**src/rtl/uart_tx_engine_pkg.sv**
```systemverilog
// uart_tx_engine_pkg
//   Shared definitions for the UART transmit engine: default timing and burst
//   parameters, the FSM state encoding, and a counter-width helper.
package uart_tx_engine_pkg;

    localparam int DEF_CLKS_PER_BIT = 868;  // 100 MHz / 115200
    localparam int DEF_DBIT         = 8;
    localparam int DEF_BURST_LEN    = 4;

    // state      | meaning
    // ST_IDLE    | line idle, waiting for the upstream buffer to fill
    // ST_LOAD    | one-cycle read strobe, byte captured on exit
    // ST_START   | start bit (tx=0) for one bit period
    // ST_DATA    | DBIT data bits, LSB first
    // ST_STOP    | stop bit (tx=1) for one bit period
    // ST_RELEASE | one extra read strobe that empties the upstream buffer
    // ST_WAIT_CLR| hold until full drops, then pulse done
    typedef enum logic [2:0] {
        ST_IDLE     = 3'd0,
        ST_LOAD     = 3'd1,
        ST_START    = 3'd2,
        ST_DATA     = 3'd3,
        ST_STOP     = 3'd4,
        ST_RELEASE  = 3'd5,
        ST_WAIT_CLR = 3'd6
    } tx_state_e;

    // Counter width for a range of n values; never returns 0 so a degenerate
    // parameter (e.g. a single-byte burst) still yields a legal vector.
    function automatic int cnt_width(input int n);
        return (n > 1) ? $clog2(n) : 1;
    endfunction

endpackage

```
**src/rtl/uart_tx_engine_if.sv**
```systemverilog
// uart_tx_engine_if
//   Read port between the upstream transmit buffer and the transmit engine.
//   full   : buffer holds a complete burst
//   r_data : byte at the buffer read pointer (combinational from the buffer)
//   rd     : one-cycle read strobe that advances the buffer read pointer
//   master = buffer side, slave = engine side.
interface uart_tx_engine_if #(
    parameter int DBIT = 8
);
    logic            full;
    logic [DBIT-1:0] r_data;
    logic            rd;

    modport master (output full, output r_data, input rd);
    modport slave  (input full, input r_data, output rd);
endinterface

```
**src/rtl/uart_tx_engine_baud_counter.sv**
```systemverilog
// baud_counter
//   Bit-period timer. Counts 0..CLKS_PER_BIT-1 while en is high and flags
//   tick on the cycle the count wraps. Held at zero by reset or en=0, so each
//   enable window starts on a fresh bit boundary.
//   clk   : system clock
//   reset : synchronous active-high reset
//   en    : count enable
//   tick  : high during the last cycle of each bit period
module baud_counter
    import uart_tx_engine_pkg::*;
#(
    parameter int CLKS_PER_BIT = DEF_CLKS_PER_BIT
) (
    input  logic clk,
    input  logic reset,
    input  logic en,
    output logic tick
);

    localparam int             W    = cnt_width(CLKS_PER_BIT);
    localparam logic [W-1:0]   LAST = W'(CLKS_PER_BIT - 1);

    logic [W-1:0] baud_cnt;

    always_ff @(posedge clk) begin
        if (reset || !en) begin
            baud_cnt <= '0;
        end else if (baud_cnt == LAST) begin
            baud_cnt <= '0;
        end else begin
            baud_cnt <= baud_cnt + 1'b1;
        end
    end

    assign tick = en && (baud_cnt == LAST);

endmodule

```
**src/rtl/uart_tx_engine.sv**
```systemverilog
// uart_tx_engine
//   Drains a full upstream buffer one byte at a time and sends each byte as an
//   8N1 frame, LSB first. After the last byte one extra read strobe returns the
//   buffer to empty; done pulses once the buffer reports not-full.
//   clk    : system clock
//   reset  : synchronous active-high reset
//   buf_if : buffer read port (full, r_data in; rd out)
//   tx     : serial line, idle high, registered
//   busy   : high from burst start until return to idle
//   done   : one-cycle pulse when the burst is fully released
module uart_tx_engine
    import uart_tx_engine_pkg::*;
#(
    parameter int CLKS_PER_BIT = DEF_CLKS_PER_BIT,
    parameter int DBIT         = DEF_DBIT,
    parameter int BURST_LEN    = DEF_BURST_LEN
) (
    input  logic              clk,
    input  logic              reset,
    uart_tx_engine_if.slave   buf_if,
    output logic              tx,
    output logic              busy,
    output logic              done
);

    localparam int                BIT_W     = cnt_width(DBIT);
    localparam int                BYTE_W    = cnt_width(BURST_LEN);
    localparam logic [BIT_W-1:0]  LAST_BIT  = BIT_W'(DBIT - 1);
    localparam logic [BYTE_W-1:0] LAST_BYTE = BYTE_W'(BURST_LEN - 1);

    tx_state_e         state;
    logic [DBIT-1:0]   shreg;
    logic [BIT_W-1:0]  bit_cnt;
    logic [BYTE_W-1:0] byte_cnt;
    logic              rd_q;
    logic              baud_en;
    logic              tick;

    assign baud_en   = (state == ST_START) || (state == ST_DATA) || (state == ST_STOP);
    assign buf_if.rd = rd_q;

    baud_counter #(
        .CLKS_PER_BIT (CLKS_PER_BIT)
    ) u_baud (
        .clk   (clk),
        .reset (reset),
        .en    (baud_en),
        .tick  (tick)
    );

    always_ff @(posedge clk) begin
        if (reset) begin
            state    <= ST_IDLE;
            tx       <= 1'b1;
            rd_q     <= 1'b0;
            busy     <= 1'b0;
            done     <= 1'b0;
            shreg    <= '0;
            bit_cnt  <= '0;
            byte_cnt <= '0;
        end else begin
            rd_q <= 1'b0;
            done <= 1'b0;
            unique case (state)
                ST_IDLE: begin
                    tx <= 1'b1;
                    if (buf_if.full) begin
                        busy  <= 1'b1;
                        rd_q  <= 1'b1;
                        state <= ST_LOAD;
                    end
                end
                ST_LOAD: begin
                    // r_data is valid while the strobe is high; capture it here only.
                    shreg <= buf_if.r_data;
                    tx    <= 1'b0;
                    state <= ST_START;
                end
                ST_START: begin
                    if (tick) begin
                        tx    <= shreg[0];
                        shreg <= shreg >> 1;
                        state <= ST_DATA;
                    end
                end
                ST_DATA: begin
                    if (tick) begin
                        if (bit_cnt == LAST_BIT) begin
                            bit_cnt <= '0;
                            tx      <= 1'b1;
                            state   <= ST_STOP;
                        end else begin
                            bit_cnt <= bit_cnt + 1'b1;
                            tx      <= shreg[0];
                            shreg   <= shreg >> 1;
                        end
                    end
                end
                ST_STOP: begin
                    if (tick) begin
                        // Next byte and final release both need a strobe.
                        rd_q <= 1'b1;
                        if (byte_cnt != LAST_BYTE) begin
                            byte_cnt <= byte_cnt + 1'b1;
                            state    <= ST_LOAD;
                        end else begin
                            state <= ST_RELEASE;
                        end
                    end
                end
                ST_RELEASE: begin
                    state <= ST_WAIT_CLR;
                end
                ST_WAIT_CLR: begin
                    tx <= 1'b1;
                    if (!buf_if.full) begin
                        done     <= 1'b1;
                        busy     <= 1'b0;
                        byte_cnt <= '0;
                        state    <= ST_IDLE;
                    end
                end
                default: begin
                    state <= ST_IDLE;
                end
            endcase
        end
    end

endmodule
```
**src/flat_wrapper.sv**
```systemverilog
// flat-port wrapper written by rule: the top's interface ports become plain ports
module uart_tx_engine_flat import uart_tx_engine_pkg::*;
#(
    parameter int CLKS_PER_BIT = DEF_CLKS_PER_BIT,
    parameter int DBIT         = DEF_DBIT,
    parameter int BURST_LEN    = DEF_BURST_LEN
)
  (clk, reset, tx, busy, done, buf_if_full, buf_if_r_data, buf_if_rd);
  uart_tx_engine_if #(.DBIT(DBIT)) buf_if_i ();
  input  logic clk;
  input  logic reset;
  output logic tx;
  output logic busy;
  output logic done;
  input wire logic [$bits(buf_if_i.full)-1:0] buf_if_full;
  input wire logic [$bits(buf_if_i.r_data)-1:0] buf_if_r_data;
  output wire logic [$bits(buf_if_i.rd)-1:0] buf_if_rd;
  assign buf_if_i.full = buf_if_full;
  assign buf_if_i.r_data = buf_if_r_data;
  assign buf_if_rd = buf_if_i.rd;
  uart_tx_engine #(.CLKS_PER_BIT(CLKS_PER_BIT), .DBIT(DBIT), .BURST_LEN(BURST_LEN)) u_core (.clk(clk), .reset(reset), .buf_if(buf_if_i), .tx(tx), .busy(busy), .done(done));
endmodule
```
**config.mk**
```make
export PLATFORM = ihp-sg13g2
export DESIGN_NAME = uart_tx_engine_flat
export DESIGN_NICKNAME = d
export VERILOG_FILES = /design/src/rtl/uart_tx_engine_pkg.sv /design/src/rtl/uart_tx_engine_if.sv /design/src/rtl/uart_tx_engine_baud_counter.sv /design/src/rtl/uart_tx_engine.sv /design/src/flat_wrapper.sv
export SDC_FILE = /design/constraint.sdc
export NUM_CORES = 1
export LEC_CHECK = 0
export ABC_AREA = 1
export BUFFER_PORTS_ARGS = -buffer_cell sg13g2_buf_2
export CAP_MARGIN = 20
export CORE_MARGIN = 25
export CORE_UTILIZATION = 46
export DETAILED_ROUTE_END_ITERATION = 8
export PLACE_DENSITY = 0.66
export SLEW_MARGIN = 20
export SYNTH_ARGS = -nofsm -noshare
export SYNTH_HDL_FRONTEND = slang
export SYNTH_SLANG_ARGS = --single-unit
```
**constraint.sdc**
```tcl
create_clock -name clk -period 1.1 [get_ports clk]
set_input_delay 0.11 -clock clk [delete_from_list [all_inputs] [get_ports clk]]
set_output_delay 0.11 -clock clk [all_outputs]
set_load 0.05 [all_outputs]
```
== Yosys cells after proc, flatten, opt, wreduce, memory -nomap -nowiden ==
Index checks and enable logic that the tools add are counted.

* Bits in registers: 30
* Input bits: 11
* Logic and storage cells: 77

* Add/subtract/negate cells: 3
* Equal/unequal tests: 17
* Muxes and demuxes: 28
* Bitwise gates (word level): 1
* Reductions and logical operators: 19

{| class="wikitable"
|+ Operator list
! cell !! number
|-
| 3-bit 2-to-1 mux || 8
|-
| 8-bit 2-to-1 mux || 3
|-
| 8-bit case mux with 3 select lines || 1
|-
| 3-bit case mux with 7 select lines || 1
|-
| 3-bit == test (second input constant) || 4
|-
| 2-bit inequality test (second input constant) || 6
|-
| 10-bit by 1-bit adder with 10-bit output (second input constant) || 1
|-
| 10-bit == test (second input constant) || 1
|-
| 1-bit 2-to-1 mux || 8
|-
| 4-bit AND reduction || 2
|-
| 3-bit by 2-bit == test with 1-bit output (second input constant) || 2
|-
| 2-bit 2-to-1 mux || 3
|-
| 2-bit by 1-bit inequality test with 1-bit output (second input constant) || 3
|-
| 3-bit AND reduction || 2
|-
| 6-bit AND reduction || 1
|-
| 2-bit OR reduction || 3
|-
| 1-bit case mux with 2 select lines || 2
|-
| 1-bit case mux with 4 select lines || 1
|-
| 2-bit case mux with 2 select lines || 1
|-
| 2-bit nonzero test || 2
|-
| 4-bit nonzero test || 1
|-
| 3-bit by 1-bit adder with 3-bit output (second input constant) || 1
|-
| 3-bit by 1-bit == test with 1-bit output (second input constant) || 1
|-
| 3-bit zero test || 1
|-
| other kinds (7) || 9
|}

== Depth between registers and ports, before layout ==
Gate-level depths: netlist of the first run.

* Depth after elaboration: 6
* Depth in mapped cells: 9
* Depth with buffers taken out: 9

== Modules after synthesis ==
Synthesis of the first run repeated with hierarchy kept, for this count alone.

* Cells, all modules: 203
* Area total of the unflattened synthesis: 3113.5 um^2

{| class="wikitable"
|+ Modules (own cells, without submodules)
! module !! times used !! cells an instance !! area each (um^2) !! seq. area each (um^2)
|-
| uart_tx_engine || 1 || 148 || 2235.3 || 979.8
|-
| baud_counter || 1 || 55 || 878.2 || 489.9
|}

== Worst setup path after synthesis of the first run ==
No wires, ideal clock.

* Path kind: flip-flop to flip-flop
* Start: reg u_core.state[1]
* End: reg u_core.u_baud.baud_cnt[1]
* Arrival time: 0.862 ns
* Required time: 0.971 ns
* Setup slack: 0.109 ns
* Stages on the path, launching flop included: 8
* Period minus slack after synthesis: 0.991 ns
* Path through: dfrbpq_1 -> inv_2 -> nor2_1 -> buf_4 -> o21ai_1 -> nor2_2 -> inv_4 -> nor3_1

* Word-level cells in the longest chain between the ends: 6

{| class="wikitable"
|+ RTL lines
! element !! RTL line !! RTL
|-
| from (decl) || uart_tx_engine.sv:31 || <nowiki>tx_state_e state;</nowiki>
|-
| from (signal assigned) || uart_tx_engine.sv:53 || <nowiki>state <= ST_IDLE;</nowiki>
|-
| from (signal assigned) || uart_tx_engine.sv:70 || <nowiki>state <= ST_LOAD;</nowiki>
|-
| from (signal assigned) || uart_tx_engine.sv:77 || <nowiki>state <= ST_START;</nowiki>
|-
| 3-bit by 2-bit == test with 1-bit output || uart_tx_engine.sv:39 || <nowiki>assign baud_en = (state == ST_START) || (state == ST_DATA) || (state == ST_STOP);</nowiki>
|-
| 1-bit logical OR || uart_tx_engine.sv:39 ||
|-
| 1-bit logical OR * || uart_tx_engine.sv:39 ||
|-
| 1-bit zero test * || uart_tx_engine_baud_counter.sv:26 || <nowiki>if (reset || !en) begin</nowiki>
|-
| 1-bit logical OR * || uart_tx_engine_baud_counter.sv:26 ||
|-
| 2-bit OR reduction (no source line) * || n/a ||
|-
| to (signal assigned) || uart_tx_engine_baud_counter.sv:31 || <nowiki>baud_cnt <= baud_cnt + 1'b1;</nowiki>
|-
| to (decl) || uart_tx_engine_baud_counter.sv:23 || <nowiki>logic [W-1:0] baud_cnt;</nowiki>
|}

Mark *: on every way between the ends. The rest lies on a longest branch, timed or not.
A chain may end at the register's enable or synchronous reset.

== Final worst setup path of the first run ==
* Start: reg u_core.u_baud.baud_cnt[2]
* End: reg u_core.u_baud.baud_cnt[9]

* Word-level cells in the longest chain between the ends: 2

{| class="wikitable"
|+ RTL lines
! element
|-
| parallel branches: the longest is 2 deep, another holds 10-bit by 1-bit adder with 10-bit output
|}

Several ways; the timed one is not identified.

==> PnR_summary.wiki, run 1 <==
{| class="wikitable"
! Metric !! Value
|-
| Hold Path Cell Cnt || 3
|-
| Pins over their fanout limit || 0
|-
| Die Outline Area || about 17000 um^2
|-
| Post-Layout Cell Count || between 200 and 300
|-
| Clock buffer count from CTS || 9
|-
| Internal reg-to-reg setup slack || ~0.034 ns
|-
| Summed area of non-filler cells in the final layout || about 3600 um^2
|-
| Final setup margin || 0.03438 ns
|-
| Proportion of layout cells with a drive suffix above 1 || 0.2418
|-
| X dimension of the die || between 100 and 150 um
|-
| Post-Route Utilization || 0.6132
|-
| DRC violation count after routing || 0
|-
| Yosys cell types || 24
|-
| Placed cell areas || approximately 3300 um^2
|-
| Vias in the first global route || 1299
|-
| Antenna diode count || 0
|-
| Critical path data required time || roughly 1.2 ns
|-
| Critical path capture point type || flip-flop
|-
| Area share of the largest cell type after synthesis || 0.5110
|-
| Cell-internal power || ~2.5 mW
|-
| Vias per cell || around 5.0
|-
| Well-tap cell count || 0
|-
| Latest clock arrival within the worst-skew pair || 0.22 ns
|-
| Overall die height || between 100 and 150 um
|-
| Switching Power || 926.4 uW
|-
| Routed wire per std cell || 16.50 um
|-
| Clk slew on worst S/H paths || approximately 0.04 ns
|-
| Total congestion overflow after global routing || 0
|-
| Core Footprint || just under 6000 um^2
|-
| Run status || completed
|-
| Count of input and output buffers || 14
|-
| Most common cell after layout, fill and taps aside || nor2_1
|-
| Initial Utilization || 0.4862
|-
| Count of boundary I/O pins || 15
|-
| Count of synthesis-stage warnings from yosys || 1
|-
| Switching part of the total || 0.2704
|-
| Main area contributors after synthesis || dfrbpq_1 51%, nor2_1 8.6%, nor3_1 6.6%, a21oi_1 5.7%, nand2_1 5.3%
|-
| Cell chosen for the clock root || buf_4
|-
| Post-synthesis register bit count || 30
|-
| Most congested layer reported by global routing || Metal2
|-
| Mean post-synth cell area || about 15 um^2
|-
| Length in cells of the worst reg-to-reg path || 7
|-
| GR Metal4 Demand/Resource || 0
|-
| Global-route wire length before repair || between 7000 and 8000 um
|-
| Final hold violation count || 0
|-
| Final ANT Viol Nets || 0
|-
| Post-Place Setup Slack || about 0.011 ns
|-
| Post-layout min period || roughly 1.1 ns
|-
| Max Transition Viols Final || 0
|-
| Buffer depth of the longest clock path || 2
|-
| Portion of total power attributed to combinational logic || 0.293
|-
| Clock sink count || 30
|-
| Max-capacitance violation count || 0
|-
| Relative contribution of sequential cells to total power || 0.545
|-
| Worst path arrival time || ~1.2 ns
|-
| Setup crit start kind || flip-flop
|-
| Classification of the worst-slack hold path || in2reg
|-
| Clock tree from TritonCTS || built
|-
| Hold Worst Slack || between 0.07 and 0.08 ns
|-
| Dpl cells || ~250
|-
| Number of antenna violations at the first check in global routing || 0
|-
| Total of fill cells in the finished design || 333
|-
| Layout overhead on the synthesized area || 26.12%
|-
| Detailed-routing iteration count for the pre-antenna-repair pass || 4
|-
| Most frequent cells in the layout || 31 x nor2_1, 30 x tiehi, 21 x inv_1, 21 x buf_1, 21 x dfrbpq_1
|-
| Nets@finish || about 280
|-
| Sum of net half-perimeters after detailed placement || 3369 um
|-
| Remaining max-slew budget at the tightest pin || 0.8867
|-
| Rows || 20
|-
| Sequential element share of the synthesized area || 0.5110
|-
| Via Count || approximately 1.4k
|-
| GP Congestion || roughly 0.48
|-
| Combined flip-flop and latch cell area || around 1500 um^2
|-
| Pin count of the biggest net entering global routing || 9
|-
| Total power divided by cell area || 944.7 nW/um^2
|-
| Cells after synthesis || a little under 200
|-
| Lkg Pwr || between 150 and 200 nW
|-
| Area of the mapped netlist || 2876 um^2
|-
| Type of the worst setup path || reg2reg
|-
| Worst Skew || ~0.0046 ns
|-
| Worst-margin pin slew || around 0.28 ns
|-
| DRT Wirelength || ~4500 um
|-
| Clock share of power || 0.162
|-
| Global Route Usage Sum || 0.03969
|-
| Highest ir drop seen on vdd || between 10 and 15 mV
|-
| Largest area contributor in the synthesized netlist || dfrbpq_1
|-
| H-tree Lvls || 3
|-
| GRT Metal2 Usage || 0.09527
|-
| End point of the most critical hold path || u_core.shreg[7]
|-
| Tot Pwr || between 3 and 4 mW
|-
| Metal3 capacity usage during global routing || 0.06673
|-
| RSZ-0062 raised after global routing || true
|-
| Capture instance of the worst register-to-register path || u_core.u_baud.baud_cnt[9]
|-
| Crit path max fanout || 4
|-
| Number of hold buffers added after CTS || 0
|-
| Fin crit share || 0.9687
|-
| Count of routing violations after the opening detailed-route iteration || 34
|-
| Startpoint of the lowest-slack hold path || buf_if_r_data[7]
|-
| Reg2reg start || u_core.u_baud.baud_cnt[2]
|-
| Combined area of the multi-input logic cells || 1290 um^2
|-
| Setup violators final || 0
|-
| Accumulated negative setup slack || 0 ns
|-
| Max Freq || roughly 0.94 GHz
|}
## critical path, stage by stage, from the launching register on
cell and delay [ns]:
dfrbpq_1 0.20, inv_1 0.06, nor3_2 0.11, nand3_1 0.14, nor3_2 0.18, nand3_1 0.14
nand2_1 0.08, nor2b_2 0.03
## layer usage
metal / wire length, um / up-vias
Metal5: 0 / -
Metal1: - / 781
Metal2: 2325 / 556
Metal3: 2076 / 34
Metal4: 104 / 0
## repair_timing
| item | in CTS | in global routing |
|---|---|---|
| gates resized for setup | 1 | 27 |
| pin swaps | 0 | 11 |
| setup buffers | 0 | 9 |
| endpoints found under the setup margin | 1 | 24 |
## sequential cells by signal, summed over array words and instances (netlist names)
| name | flops |
|---|---|
| u_core.done | 1 |
| u_core.bit_cnt | 3 |
| u_core.byte_cnt | 2 |
| u_core.u_baud.baud_cnt | 10 |
| u_core.buf_if.rd | 1 |
| u_core.busy | 1 |
| u_core.state | 3 |
| u_core.shreg | 8 |
| u_core.tx | 1 |
## cell usage after synthesis
library cell	count
a21o_1	1
dfrbpq_1	30
buf_8	1
nand4_1	1
nand2_1	21
nor2b_2	1
buf_2	1
nand2_2	4
nand2b_1	3
nor3_1	21
nor2_2	2
inv_4	2
buf_4	1
tiehi	1
nor3_2	2
inv_2	2
o21ai_1	6
nor2_1	34
buf_1	2
a22oi_1	1
inv_1	19
nor2b_1	16
nand3_1	8
a21oi_1	18
## power by group through the flow
stage / combinational (mW) / sequential (mW) / clock [mW]
after CTS: 0.923 / 1.86 / 0.579
after floorplan: 0.650 / 1.90 / 0
after global routing: 1.13 / 1.88 / 0.620
after global placement: 0.917 / 1.87 / 0
final: 1.01 / 1.87 / 0.555
after detailed placement: 0.916 / 1.87 / 0
## worst max path at each step
| stage | startpoint | slack [ns] | cells past startpoint | end |
|---|---|---|---|---|
| floorplan | u_core.state[1] | 0.11 | 7 | u_core.u_baud.baud_cnt[1] |
| global placement | u_core.state[2] | -0.02 | 9 | u_core.state[1] |
| detailed placement | u_core.u_baud.baud_cnt[9] | 0.01 | 10 | u_core.shreg[1] |
| CTS | u_core.state[2] | 0.01 | 9 | u_core.state[1] |
| global route | u_core.u_baud.baud_cnt[1] | -0.09 | 7 | u_core.u_baud.baud_cnt[9] |
| finish | u_core.u_baud.baud_cnt[2] | 0.03 | 7 | u_core.u_baud.baud_cnt[9] |
## cell families after synthesis
| kind of cell | Yosys count | share of synthesized area |
|---|---|---|
| other cells | 1 | 0.002524 |
| buf+inv | 28 | 0.07003 |
| simple gates | 113 | 0.3325 |
| flops | 30 | 0.5110 |
| compound gates | 26 | 0.08390 |
## cell type report
cell class | instances | area share
multi-input combinational | 139 | 0.3557
clock buffer | 9 | 0.03602
inverter | 23 | 0.04052
tie | 30 | 0.06003
clock inverter | 2 | 0.003001
timing repair buffer | 40 | 0.09505
sequential | 30 | 0.4097
Power figures use the tool's default switching activity.
==> run 2: changes to the inputs <==
--- a/config.mk
+++ b/config.mk
@@ -8,10 +8,10 @@
 export ABC_AREA = 1
 export BUFFER_PORTS_ARGS = -buffer_cell sg13g2_buf_2
 export CAP_MARGIN = 20
-export CORE_MARGIN = 25
 export CORE_UTILIZATION = 46
 export DETAILED_ROUTE_END_ITERATION = 8
 export PLACE_DENSITY = 0.66
+export SKIP_LAST_GASP = 1
 export SLEW_MARGIN = 20
 export SYNTH_ARGS = -nofsm -noshare
 export SYNTH_HDL_FRONTEND = slang
==> PnR_summary.wiki, run 2 (synthesized netlist as in run 1, its figures left out) <==
{| class="wikitable"
! Metric !! Value
|-
| Run status || finished, violations left
|-
| Violations in the final reports || setup timing
|-
| Type of the worst setup path || reg2reg
|-
| Critical path capture point type || flip-flop
|-
| Setup violators final || 1
|-
| Fin crit share || 1.013
|-
| Number of antenna violations at the first check in global routing || 0
|-
| Metal3 capacity usage during global routing || 0.08617
|-
| Nets@finish || a little under 300
|-
| Antenna diode count || 0
|-
| Final setup margin || -0.01479 ns
|-
| GRT Metal2 Usage || 0.1285
|-
| Number of flip-flops in the largest register || 10
|-
| Max Transition Viols Final || 0
|-
| Vias per cell || around 4.8
|-
| X dimension of the die || 114.1 um
|-
| Crit path max fanout || 4
|-
| Vias in the first global route || 1390
|-
| Clock sink count || 30
|-
| GP Congestion || ~0.47
|-
| Most common cell after layout, fill and taps aside || nor2_1
|-
| GR Metal4 Demand/Resource || 0
|-
| Detailed-routing iteration count for the pre-antenna-repair pass || 4
|-
| Clk slew on worst S/H paths || about 0.040 ns
|-
| Cell chosen for the clock root || buf_4
|-
| Well-tap cell count || 0
|-
| Lkg Pwr || 158.2 nW
|-
| Critical path data required time || roughly 1.2 ns
|-
| Final ANT Viol Nets || 0
|-
| Overall die height || about 110 um
|-
| Clock buffer count from CTS || 9
|-
| Total of fill cells in the finished design || between 300 and 400
|-
| Worst-margin pin slew || 0.1727 ns
|-
| Initial Utilization || 0.4832
|-
| Dpl cells || ~270
|-
| Proportion of layout cells with a drive suffix above 1 || 0.2014
|-
| Largest reg by FF count || u_core.u_baud.baud_cnt
|-
| Die Outline Area || about 13000 um^2
|-
| DRC violation count after routing || 0
|-
| Worst path arrival time || 1.22 ns
|-
| Rows || 20
|-
| Final hold violation count || 0
|-
| Classification of the worst-slack hold path || in2reg
|-
| Global Route Usage Sum || 0.05244
|-
| Buffer depth of the longest clock path || 2
|-
| Highest ir drop seen on vdd || roughly 7.5 mV
|-
| Worst Skew || 0.004219 ns
|-
| Count of routing violations after the opening detailed-route iteration || 53
|-
| Max Freq || around 0.9 GHz
|-
| Latest clock arrival within the worst-skew pair || 0.22 ns
|-
| Post-Layout Cell Count || around 280
|-
| Remaining max-slew budget at the tightest pin || 0.9311
|-
| Global-route wire length before repair || approximately 7200 um
|-
| Count of boundary I/O pins || 15
|-
| Max-capacitance violation count || 0
|-
| Routed wire per std cell || around 15 um
|-
| Core Footprint || 5951 um^2
|-
| Sum of net half-perimeters after detailed placement || between 3000 and 4000 um
|-
| H-tree Lvls || 3
|-
| Via Count || about 1.4k
|-
| Most congested layer reported by global routing || Metal2
|-
| Most frequent cells in the layout || 31 x nor2_1, 30 x tiehi, 27 x buf_1, 25 x dfrbpq_1, 22 x buf_2
|-
| DRT Wirelength || around 4400 um
|-
| Post-Place Setup Slack || -0.03779 ns
|-
| Layout overhead on the synthesized area || 25.99%
|-
| Pins over their fanout limit || 0
|-
| Pin count of the biggest net entering global routing || 9
|-
| Total congestion overflow after global routing || 0
|-
| Post-layout min period || between 1 and 1.5 ns
|-
| Clock tree from TritonCTS || built
|-
| Setup crit start kind || flip-flop
|-
| Count of input and output buffers || 14
|-
| Total power divided by cell area || ~940 nW/um^2
|-
| RSZ-0062 raised after global routing || true
|-
| Registers with the highest flip-flop counts || u_core.u_baud.baud_cnt x10, u_core.shreg x8
|-
| Number of hold buffers added after CTS || 0
|}
[run 2: cell types whose count changed in the layout (fill, tap and decap cells not counted), sizes merged]
cell,delta
buf,+10
[run 2: through the flow]
stage / cell area (um^2) / setup TNS, ns / utilization / power, mW / hold slack [ns]
final: 3623 / -0.01479 / 0.6088 / 3.405 / 0.07818
after CTS: 3558 / 0 / 0.5979 / 3.398 / 0.07102
after floorplan: 3086 / 0 / - / 2.546 / 0.2284
after global routing: 3623 / -0.7376 / 0.6088 / 3.605 / 0.06694
after global placement: 3398 / 0 / 0.5710 / 2.818 / 0.2802
after detailed placement: 3398 / -0.04699 / 0.5710 / 2.824 / 0.2854
[run 2: repair_timing]
| item | 4_1_cts | 5_1_grt |
|---|---|---|
| gates resized for setup | 1 | 15 |
| setup buffers | 2 | 3 |
| endpoints found under the setup margin | 7 | 24 |
| hold endpoints to repair | 0 | 0 |
| pin swaps | 0 | 4 |
[run 2: critical path, cell delays in order, from the launching register on]
cell	delay [ns]
dfrbpq_2	0.19
nand2_2	0.05
buf_2	0.08
nor3_2	0.08
nand3_1	0.16
nor3_2	0.18
buf_1	0.11
nand3_1	0.07
nand2_1	0.05
nor2b_2	0.03
[run 2: layer usage]
| metal | vias up | wire [um] |
|---|---|---|
| Metal4 | 0 | 80 |
| Metal1 | 801 | - |
| Metal2 | 545 | 2304 |
| Metal3 | 20 | 1994 |
| Metal5 | - | 0 |
[run 2: report_power, final]
| part | switching [mW] | internal (mW) |
|---|---|---|
| sequential | 0.0937 | 1.78 |
| combinational | 0.556 | 0.416 |
| clock | 0.257 | 0.304 |
| total | 0.907 | 2.50 |
[run 2: cell type report]
type / count / area (um^2) / share of cell area
Multi-Input combinational cell: 139 / 1227 / 0.3385
Clock inverter: 2 / 10.89 / 0.003005
Tie cell: 30 / 217.7 / 0.06009
Sequential cell: 30 / 1479 / 0.4081
Clock buffer: 9 / 130.6 / 0.03605
Inverter: 23 / 139.7 / 0.03856
Timing Repair Buffer: 50 / 419.1 / 0.1157
[run 2: worst paths after layout]
kind         depth (start not counted)  slack (ns)                 startpoint                        end
min reg2reg                          2        0.29          u_core.bit_cnt[1]          u_core.bit_cnt[1]
max reg2reg                          9       -0.01  u_core.u_baud.baud_cnt[0]  u_core.u_baud.baud_cnt[9]
min                                  3        0.08           buf_if_r_data[7]            u_core.shreg[7]
max                                  9       -0.01  u_core.u_baud.baud_cnt[0]  u_core.u_baud.baud_cnt[9]
==> run 3: changes to the inputs <==
--- a/config.mk
+++ b/config.mk
@@ -8,9 +8,10 @@
 export ABC_AREA = 1
 export BUFFER_PORTS_ARGS = -buffer_cell sg13g2_buf_2
 export CAP_MARGIN = 20
+export CORE_MARGIN = 20
 export CORE_UTILIZATION = 46
 export DETAILED_ROUTE_END_ITERATION = 8
-export PLACE_DENSITY = 0.66
+export PLACE_DENSITY = 0.68
 export SKIP_LAST_GASP = 1
 export SLEW_MARGIN = 20
 export SYNTH_ARGS = -nofsm -noshare
==> constraint.sdc (replaced) <==
create_clock -name clk -period 0.9 [get_ports clk]
set_input_delay 0.09 -clock clk [delete_from_list [all_inputs] [get_ports clk]]
set_output_delay 0.09 -clock clk [all_outputs]
set_load 0.1 [all_outputs]
==> PnR_summary.wiki, run 3 (synthesized netlist as in run 1, its figures left out) <==
{| class="wikitable"
! Metric !! Value
|-
| Run status || finished, violations left
|-
| Violations in the final reports || setup timing
|-
| Post-Route Utilization || 0.6930
|-
| Wire length on Metal3 || approximately 2000 um
|-
| Cell chosen for the clock root || buf_4
|-
| Lkg Pwr || around 130 nW
|-
| Total congestion overflow after global routing || 0
|-
| Worst-margin pin slew || about 0.24 ns
|-
| Reg2reg start || u_core.u_baud.baud_cnt[0]
|-
| Summed area of non-filler cells in the final layout || ~4100 um^2
|-
| Overall die height || 119.1 um
|-
| Fin crit share || 1.153
|-
| Vias per cell || between 4 and 5
|-
| H-tree Lvls || 3
|-
| X dimension of the die || roughly 120 um
|-
| Most common cell after layout, fill and taps aside || buf_1
|-
| Buffer depth of the longest clock path || 2
|-
| Latest clock arrival within the worst-skew pair || about 0.22 ns
|-
| Remaining max-slew budget at the tightest pin || 0.9028
|-
| Classification of the worst-slack hold path || in2reg
|-
| Combined area of the multi-input logic cells || 1490 um^2
|-
| Type of the worst setup path || reg2reg
|-
| Max Transition Viols Final || 0
|-
| Proportion of layout cells with a drive suffix above 1 || 0.3803
|-
| Setup violators final || 27
|-
| Clk slew on worst S/H paths || about 0.04 ns
|-
| Max-capacitance violation count || 0
|-
| Count of input and output buffers || 14
|-
| Post-Layout Cell Count || ~310
|-
| Critical path data required time || 1.01 ns
|-
| Pin count of the biggest net entering global routing || 9
|-
| Registers with the highest flip-flop counts || u_core.u_baud.baud_cnt x10, u_core.shreg x8
|-
| Worst path arrival time || about 1.1 ns
|-
| Highest ir drop seen on vdd || approximately 11 mV
|-
| Crit path max fanout || 5
|-
| Accumulated negative setup slack || -2.198 ns
|-
| Total power divided by cell area || between 1000 and 1500 nW/um^2
|-
| RSZ-0062 raised after global routing || true
|-
| Routed wire per std cell || between 15 and 20 um
|-
| Library cell contributing the largest single delay on the critical path || dfrbpq_2
|-
| Global-route wire length before repair || 7891 um
|-
| Number of antenna violations at the first check in global routing || 0
|-
| Final setup margin || -0.1376 ns
|-
| Well-tap cell count || 0
|-
| Most frequent cells in the layout || 48 x buf_1, 30 x tiehi, 22 x nor3_2, 20 x nor2_1, 20 x dfrbpq_1
|-
| Post-layout min period || slightly above 1 ns
|-
| End point of the most critical hold path || u_core.state[1]
|-
| Critical path, cell by cell || nand2_2 -> nor2_2 -> nand3_1 -> buf_4 -> o21ai_1 -> buf_2 -> nor2_2 -> buf_1 -> o21ai_1 -> nor2b_1
|-
| Hold Path Cell Cnt || 2
|-
| Max Freq || between 0.9 and 1 GHz
|-
| Sum of net half-perimeters after detailed placement || between 3000 and 4000 um
|-
| Hold Worst Slack || between 0.04 and 0.05 ns
|-
| Clock tree from TritonCTS || built
|-
| Dpl cells || approximately 280
|-
| Detailed-routing iteration count for the pre-antenna-repair pass || 4
|-
| Final ANT Viol Nets || 0
|-
| Count of boundary I/O pins || 15
|-
| Setup crit start kind || flip-flop
|-
| Largest reg by FF count || u_core.u_baud.baud_cnt
|-
| Nets@finish || 311
|-
| Worst Skew || about 0.0060 ns
|-
| Rows || 20
|-
| Via Count || 1455
|-
| Amount of wire on Metal4 after detailed routing || ~150 um
|-
| Global Route Usage Sum || 0.05173
|-
| Length in cells of the worst reg-to-reg path || 10
|-
| Internal reg-to-reg setup slack || -0.14 ns
|-
| DRC violation count after routing || 0
|-
| Core Footprint || between 5000 and 6000 um^2
|-
| Layout overhead on the synthesized area || 43.41%
|-
| Clock sink count || 30
|-
| Vias in the first global route || between 1k and 1.5k
|-
| WL Metal2 || between 2000 and 3000 um
|-
| Count of routing violations after the opening detailed-route iteration || 43
|-
| Total of fill cells in the finished design || around 310
|-
| Initial Utilization || 0.4832
|-
| Antenna diode count || 0
|-
| Capture instance of the worst register-to-register path || u_core.u_baud.baud_cnt[8]
|-
| Peak per-stage delay on the critical path || about 0.19 ns
|-
| Pins over their fanout limit || 0
|-
| Startpoint of the lowest-slack hold path || reset
|-
| Placed cell areas || between 3000 and 4000 um^2
|-
| Combined flip-flop and latch cell area || roughly 1500 um^2
|-
| Die Outline Area || roughly 14000 um^2
|-
| GP Congestion || 0.4883
|-
| Critical path capture point type || flip-flop
|-
| Clock buffer count from CTS || 9
|-
| Number of flip-flops in the largest register || 10
|-
| DRT Wirelength || slightly above 5000 um
|-
| Critical Path Start || u_core.u_baud.baud_cnt[0]
|-
| Final hold violation count || 0
|}
[run 3: area by class of cell]
class	instances	area share
Clock inverter	2	0.002640
Timing Repair Buffer	67	0.1474
Tie cell	30	0.05279
Inverter	23	0.03476
Clock buffer	14	0.04048
Multi-Input combinational cell	139	0.3612
Sequential cell	30	0.3608
[run 3: timing repair]
item,4_1_cts,5_1_grt
gates resized for setup,27,37
setup buffers,1,9
setup endpoints to repair,27,28
cloned,0,0
hold buffers,0,0
pin swaps,11,16
[run 3: worst max-delay path: cells and delay by family, from the launching register on]
kind / cells / cell delay, ns
AO/OA/AOI/OAI: 2 / 0.09
AND/OR/NAND/NOR: 5 / 0.33
flip-flops: 1 / 0.19
buffers and inverters: 3 / 0.32
[run 3: stage by stage]
| step | power [mW] | setup slack (ns) |
|---|---|---|
| CTS | 4.564 | -0.09659 |
| global placement | 3.655 | -0.1005 |
| detailed placement | 3.655 | -0.1175 |
| finish | 4.860 | -0.1376 |
| global route | 5.131 | -0.2295 |
| floorplan | 3.201 | -0.06363 |
[run 3: power breakdown]
part | total (mW) | switching [mW] | internal [mW]
clock network | 0.775 | 0.341 | 0.434
registers | 2.29 | 0.117 | 2.17
logic | 1.79 | 0.996 | 0.799
total | 4.86 | 1.45 | 3.41
[run 3: metal layers]
metal   GRT usage  vias up  share of wire
Metal5          0        -              0
Metal4  0.0006840        0          0.029
Metal3    0.07874       31           0.40
Metal2     0.1351      583           0.57
Metal1          -      841              -
[run 3: how the worst max path moves through the flow]
| stage | to | slack (ns) |
|---|---|---|
| after floorplan | u_core.u_baud.baud_cnt[9] | -0.06 |
| final | u_core.u_baud.baud_cnt[8] | -0.14 |
| after CTS | u_core.u_baud.baud_cnt[8] | -0.1 |
| after global placement | u_core.shreg[0] | -0.10 |
| after global routing | u_core.shreg[5] | -0.23 |
| after detailed placement | u_core.shreg[0] | -0.12 |
